**src/rtl/proc_pkg.sv**
```systemverilog
// Shared processor definitions: default widths/depths and the fetch FSM state encoding.
package proc_pkg;

    localparam int PC_LEN_DEF = 32;
    localparam int W_DEF      = 32;
    localparam int D_DEF      = 128;

    typedef enum logic [2:0] {
        ST_IDLE   = 3'd0,
        ST_FETCH  = 3'd1,
        ST_HALTED = 3'd2,
        ST_FAULT  = 3'd3
    } fetch_state_e;

endpackage

```
**src/rtl/fetch_ctrl.sv**
```systemverilog
// Instruction fetch controller: drives ins_mem addresses, registers fetched words
// behind a valid/ready handshake, and handles redirect, halt and fault conditions.
module fetch_ctrl
    import proc_pkg::*;
#(
    parameter int                PC_LEN   = PC_LEN_DEF,
    parameter int                W        = W_DEF,
    parameter int                D        = D_DEF,
    parameter logic [PC_LEN-1:0] RESET_PC = '0
) (
    input  logic              clk,
    input  logic              rst_n,
    input  logic              start,
    input  logic              halt_req,
    input  logic              redirect_valid,
    input  logic [PC_LEN-1:0] redirect_pc,
    output logic [PC_LEN-1:0] pcaddress,
    input  logic [W-1:0]      instruction,
    output logic              out_valid,
    input  logic              out_ready,
    output logic [W-1:0]      out_instr,
    output logic [PC_LEN-1:0] out_pc,
    output logic [2:0]        state,
    output logic              fault,
    output logic [15:0]       fetch_count
);

    localparam logic [PC_LEN:0]   PC_LIMIT = (PC_LEN + 1)'(4 * D);
    localparam logic [PC_LEN-1:0] LAST_PC  = PC_LEN'(4 * D - 4);
    localparam logic [PC_LEN-1:0] PC_STEP  = PC_LEN'(32'd4);

    fetch_state_e      state_q, state_d;
    logic [PC_LEN-1:0] pc_q, pc_d;
    logic              out_valid_q, out_valid_d;
    logic [W-1:0]      out_instr_q, out_instr_d;
    logic [PC_LEN-1:0] out_pc_q, out_pc_d;
    logic              fault_q, fault_d;
    logic [15:0]       fetch_count_q, fetch_count_d;

    logic accept;
    logic can_capture;
    logic redirect_bad;
    logic at_last;

    assign accept       = out_valid_q && out_ready;
    assign can_capture  = !out_valid_q || out_ready;
    assign redirect_bad = (redirect_pc[1:0] != 2'b00) || ({1'b0, redirect_pc} >= PC_LIMIT);
    // Advancing past the last word faults instead of wrapping.
    assign at_last      = (pc_q == LAST_PC);

    // State register.
    always_ff @(posedge clk) begin
        if (!rst_n) begin
            state_q <= ST_IDLE;
        end else begin
            state_q <= state_d;
        end
    end

    // Next-state logic; redirect outranks halt, halt outranks start.
    always_comb begin
        state_d = state_q;
        case (state_q)
            ST_IDLE: begin
                if (start) state_d = ST_FETCH;
                else       state_d = ST_IDLE;
            end
            ST_FETCH: begin
                if (redirect_valid) begin
                    if (redirect_bad) state_d = ST_FAULT;
                    else              state_d = ST_FETCH;
                end else if (halt_req) begin
                    state_d = ST_HALTED;
                end else if (can_capture && at_last) begin
                    state_d = ST_FAULT;
                end else begin
                    state_d = ST_FETCH;
                end
            end
            ST_HALTED: begin
                if (start && !halt_req) state_d = ST_FETCH;
                else                    state_d = ST_HALTED;
            end
            ST_FAULT: state_d = ST_FAULT;
            default:  state_d = ST_FAULT;
        endcase
    end

    // Datapath next values: PC, output register, fault flag and accept counter.
    always_comb begin
        pc_d        = pc_q;
        out_valid_d = out_valid_q;
        out_instr_d = out_instr_q;
        out_pc_d    = out_pc_q;
        if (accept && (fetch_count_q != 16'hFFFF)) fetch_count_d = fetch_count_q + 16'd1;
        else                                       fetch_count_d = fetch_count_q;

        case (state_q)
            ST_IDLE: begin
                pc_d        = RESET_PC;
                out_valid_d = 1'b0;
            end
            ST_FETCH: begin
                if (redirect_valid) begin
                    out_valid_d = 1'b0;
                    if (!redirect_bad) pc_d = redirect_pc;
                    else               pc_d = pc_q;
                end else if (halt_req) begin
                    out_valid_d = out_valid_q && !out_ready;
                end else if (can_capture) begin
                    if (at_last) begin
                        out_valid_d = 1'b0;
                    end else begin
                        out_instr_d = instruction;
                        out_pc_d    = pc_q;
                        out_valid_d = 1'b1;
                        pc_d        = pc_q + PC_STEP;
                    end
                end else begin
                    out_valid_d = out_valid_q;
                end
            end
            ST_HALTED: out_valid_d = out_valid_q && !out_ready;
            ST_FAULT:  out_valid_d = 1'b0;
            default:   out_valid_d = 1'b0;
        endcase

        if (state_d == ST_FAULT) begin
            fault_d     = 1'b1;
            out_valid_d = 1'b0;
        end else begin
            fault_d = fault_q;
        end
    end

    // Datapath registers.
    always_ff @(posedge clk) begin
        if (!rst_n) begin
            pc_q          <= RESET_PC;
            out_valid_q   <= 1'b0;
            out_instr_q   <= '0;
            out_pc_q      <= '0;
            fault_q       <= 1'b0;
            fetch_count_q <= 16'd0;
        end else begin
            pc_q          <= pc_d;
            out_valid_q   <= out_valid_d;
            out_instr_q   <= out_instr_d;
            out_pc_q      <= out_pc_d;
            fault_q       <= fault_d;
            fetch_count_q <= fetch_count_d;
        end
    end

    assign pcaddress   = pc_q;
    assign out_valid   = out_valid_q;
    assign out_instr   = out_instr_q;
    assign out_pc      = out_pc_q;
    assign state       = state_q;
    assign fault       = fault_q;
    assign fetch_count = fetch_count_q;

endmodule

```
**config.mk**
```make
export PLATFORM = ihp-sg13g2
export DESIGN_NAME = fetch_ctrl
export DESIGN_NICKNAME = d
export VERILOG_FILES = /design/src/rtl/proc_pkg.sv /design/src/rtl/fetch_ctrl.sv
export SDC_FILE = /design/constraint.sdc
export NUM_CORES = 1
export LEC_CHECK = 0
export BUFFER_PORTS_ARGS = -buffer_cell sg13g2_buf_1
export CAP_MARGIN = 20
export CORE_ASPECT_RATIO = 1.75
export CORE_MARGIN = 22
export CORE_UTILIZATION = 50
export CTS_BUF_LIST = sg13g2_buf_2
export DETAILED_ROUTE_END_ITERATION = 10
export GPL_ROUTABILITY_DRIVEN = 0
export GPL_TIMING_DRIVEN = 0
export PLACE_DENSITY = 0.84
export SYNTH_ARGS = -nofsm -noshare
export SYNTH_HDL_FRONTEND = slang
export SYNTH_SLANG_ARGS = --single-unit
```
**constraint.sdc**
```tcl
create_clock -name clk -period 2.45 [get_ports clk]
set_input_delay 0.1225 -clock clk [delete_from_list [all_inputs] [get_ports clk]]
set_output_delay 0.1225 -clock clk [all_outputs]
set_load 0.03 [all_outputs]
```
==> out/metrics.yaml <==
run_status:
  outcome: "complete, but fails checks"
  violations: "max-fanout violations"
critical_path:
  worstSetupEndpointType: "flop"
  startpoint_type: "flop"
  crit_type: "reg2reg"
  r2r-start: "state[1]"
  reg2reg_slack_ps: 250
  cp.arrival_ps: 2480
  required_ps: 2730
  crit_start: "state[1]"
  crit_fanout: 8
floorplanning:
  placementRows: 51
  core_um2: 21560
  die_area_um2: 37550
  die_x_um: 156.2
  tap_cells: 0
  ios: 187
  die-height_um: 240.4
  initial_utilization_pct: 51.10
detailed_routing:
  firstDrtPassIters: 6
  routedWlPerCell_um: 27.68
  vias: 6569
  ant_nets: 0
  dr.first_iter.drc_count: 540
  wl_um: 31480
  viasPerCell: 5.777
  drcViolationCount: 0
logic_synthesis:
  yosys.area.top_type: "dfrbpq_1"
  synthCells: 689
  netlist_area_um2: 11020
  ys_types: 32
  synth_warnings: 1
  syn_avg_cell_area_um2: 15.99
  ys_seq_elements: 116
  synth_area_leaders: "dfrbpq_1, a21oi_1, nand2_1"
  ys_seq_area_share_pct: 51.58
  yosysTopAreaCellShare_pct: 51.58
worst_hold_path:
  min_path_type: "in2reg"
  min_from: "redirect_pc[16]"
clock_network:
  clk_transition_reported_paths_ps: 60
  post_cts.repair.setup_buffers: 0
  insertion_delay_ps: 430
  numClockSinks: 116
  cts_tree: "built"
  clock_path_buffers: 3
  cts_root_buffer: "buf_2"
  htree_levels: 5
  cts_inserted_buffers: 49
timing:
  hold_viol_final: 0
  drv_fanout: 1
  fin_setup_tns_ps: 0
  setup_violations: 0
  relSlewSlack_pct: 82.14
  slew_violations: 0
  fin_crit_sh_pct: 89.84
  rsz0062_at_grt: "false"
  max_freq_mhz: 454.3
  tightestPinTransition_ps: 447.9
  min_period_ps: 2201
  fin_skew_ps: 27.83
global_routing:
  grt_pass1_vias: 6412
  grt_start_max_net_pins: 17
  grt_pass1_wl_um: 47020
  grt.total_usage_pct: 11.38
  overflow: 0
  antenna_found_initial: 0
finish:
  drive_gt1_share_pct: 7.124
  diodes: 0
  fin_util_pct: 68.56
  syn_to_final_growth_pct: 34.17
  nets: 1197
power_and_ir_drop:
  total_power_mw: 3.897
  ir_worst_vdd_mv: 7.039
  p_leak_nw: 497.9
  power_density_nw_per_um2: 263.7
placed_design:
  post-dp-hpwl_um: 23410
  port_buffers: 183
job:
  maxCapViolCount: 0
-- sequential cells by signal, summed over array words and instances (netlist names) --
register and count:
out_pc 32, fetch_count 16, pcaddress 32, out_valid 1
out_instr 32, state 2, fault 1
-- synth_stat cells (all sizes together) --
cell type,n
tielo,1
nand4,18
nor2,39
or4,3
a21o,2
nand3b,3
nand3,34
nor4,18
and2,21
a22oi,13
tiehi,1
buf,65
inv,15
nor3,16
and4,7
a221oi,11
and3,9
nor2b,5
or2,10
xnor2,8
dfrbpq,116
nand2,89
o21ai,26
a21oi,82
xor2,4
nand2b,71
or3,2
-- worst max-delay path, cell delays in order, from the launching register on --
cell and delay [ps]:
dfrbpq_1 200, buf_8 80, buf_1 130, nor2_1 130
nand2_1 110, buf_2 110, buf_1 160, nor4_1 170
buf_2 170, buf_4 130, buf_2 150, buf_2 130
buf_1 190, nand2_1 100, a21oi_1 100
-- per-stage QoR --
step / instances / hold slack (ps) / instance area [um^2] / setup WS [ps]
3_3_place_gp: 987 / 272.0 / 13180 / 670.1
5_1_grt: 1137 / 6.309 / 14780 / 53.37
6_report: 1137 / 38.17 / 14780 / 248.9
2_1_floorplan: 804 / 228.3 / 11850 / 915.3
4_1_cts: 1135 / 15.24 / 14750 / 130.8
3_5_place_dp: 1027 / 292.4 / 13470 / 151.1
-- power breakdown --
part / internal (mW) / total [mW] / switching, mW
Clock: 0.406 / 0.946 / 0.539
Combinational: 0.149 / 0.352 / 0.203
Sequential: 2.58 / 2.60 / 0.0145
Total: 3.14 / 3.90 / 0.757
-- metal layers --
| metal | vias up | global-route usage, % | routed length, um |
|---|---|---|---|
| Metal1 | 3224 | - | - |
| Metal5 | - | 0 | 72 |
| Metal3 | 346 | 15.85 | 12890 |
| Metal4 | 10 | 0.9286 | 2653 |
| Metal2 | 2989 | 30.46 | 15860 |
-- final timing paths --
path              endpoint  cells past startpoint
max          out_instr[21]                     14
min          pcaddress[16]                      4
max reg2reg  out_instr[21]                     14
min reg2reg     out_pc[14]                      2
-- final cells by class --
cell class              instances  area (um^2)
tie cells                     117        849.1
clock buffers                  49        444.5
fillers                      1053         6779
repair buffers                272         2420
plain buffers                  65        655.0
flip-flops and latches        116         5683
inverters                      15        81.65
multi-input cells             491         4583
clock inverters                12        65.32
-- timing repair --
item,4_1_cts,5_1_grt
gates resized for setup,0,1
hold buffers,47,2
setup endpoints to repair,0,21
endpoints found under the hold margin,48,2
-- placed cells by master, fill, tap and decap left out, types with 2 or more instances in the layout --
master         count
a21oi_1           82
buf_1            260
xnor2_1            8
a221oi_1          11
dlygate4sd3_1     49
tiehi            116
or4_1              3
nor2_1            39
dfrbpq_1         116
buf_4              6
nor2b_1            5
nand3b_1           3
o21ai_1           26
nor4_1            15
nand4_1           18
buf_2             64
and2_1            21
nor4_2             3
nor3_1            16
and4_1             7
or2_1              9
a22oi_1           13
nand3_1           34
nand2_1           89
or3_1              2
nand2b_1          71
and3_1             9
inv_1             27
xor2_1             4
a21o_1             2
buf_8              7
-- cells by family (layout without fill, tap and decap cells) --
kind of cell / Yosys count / after routing / synth area share [%]
xor gates and xnor gates: 12 / 12 / 1.581
other: 2 / 117 / 0.1318
and+or+nand+nor: 345 / 345 / 28.16
AOI/OAI and AO/OA: 134 / 134 / 11.85
DFF: 116 / 116 / 51.58
buffers and inverters: 80 / 413 / 6.687
(Power assumes the default switching activity.)
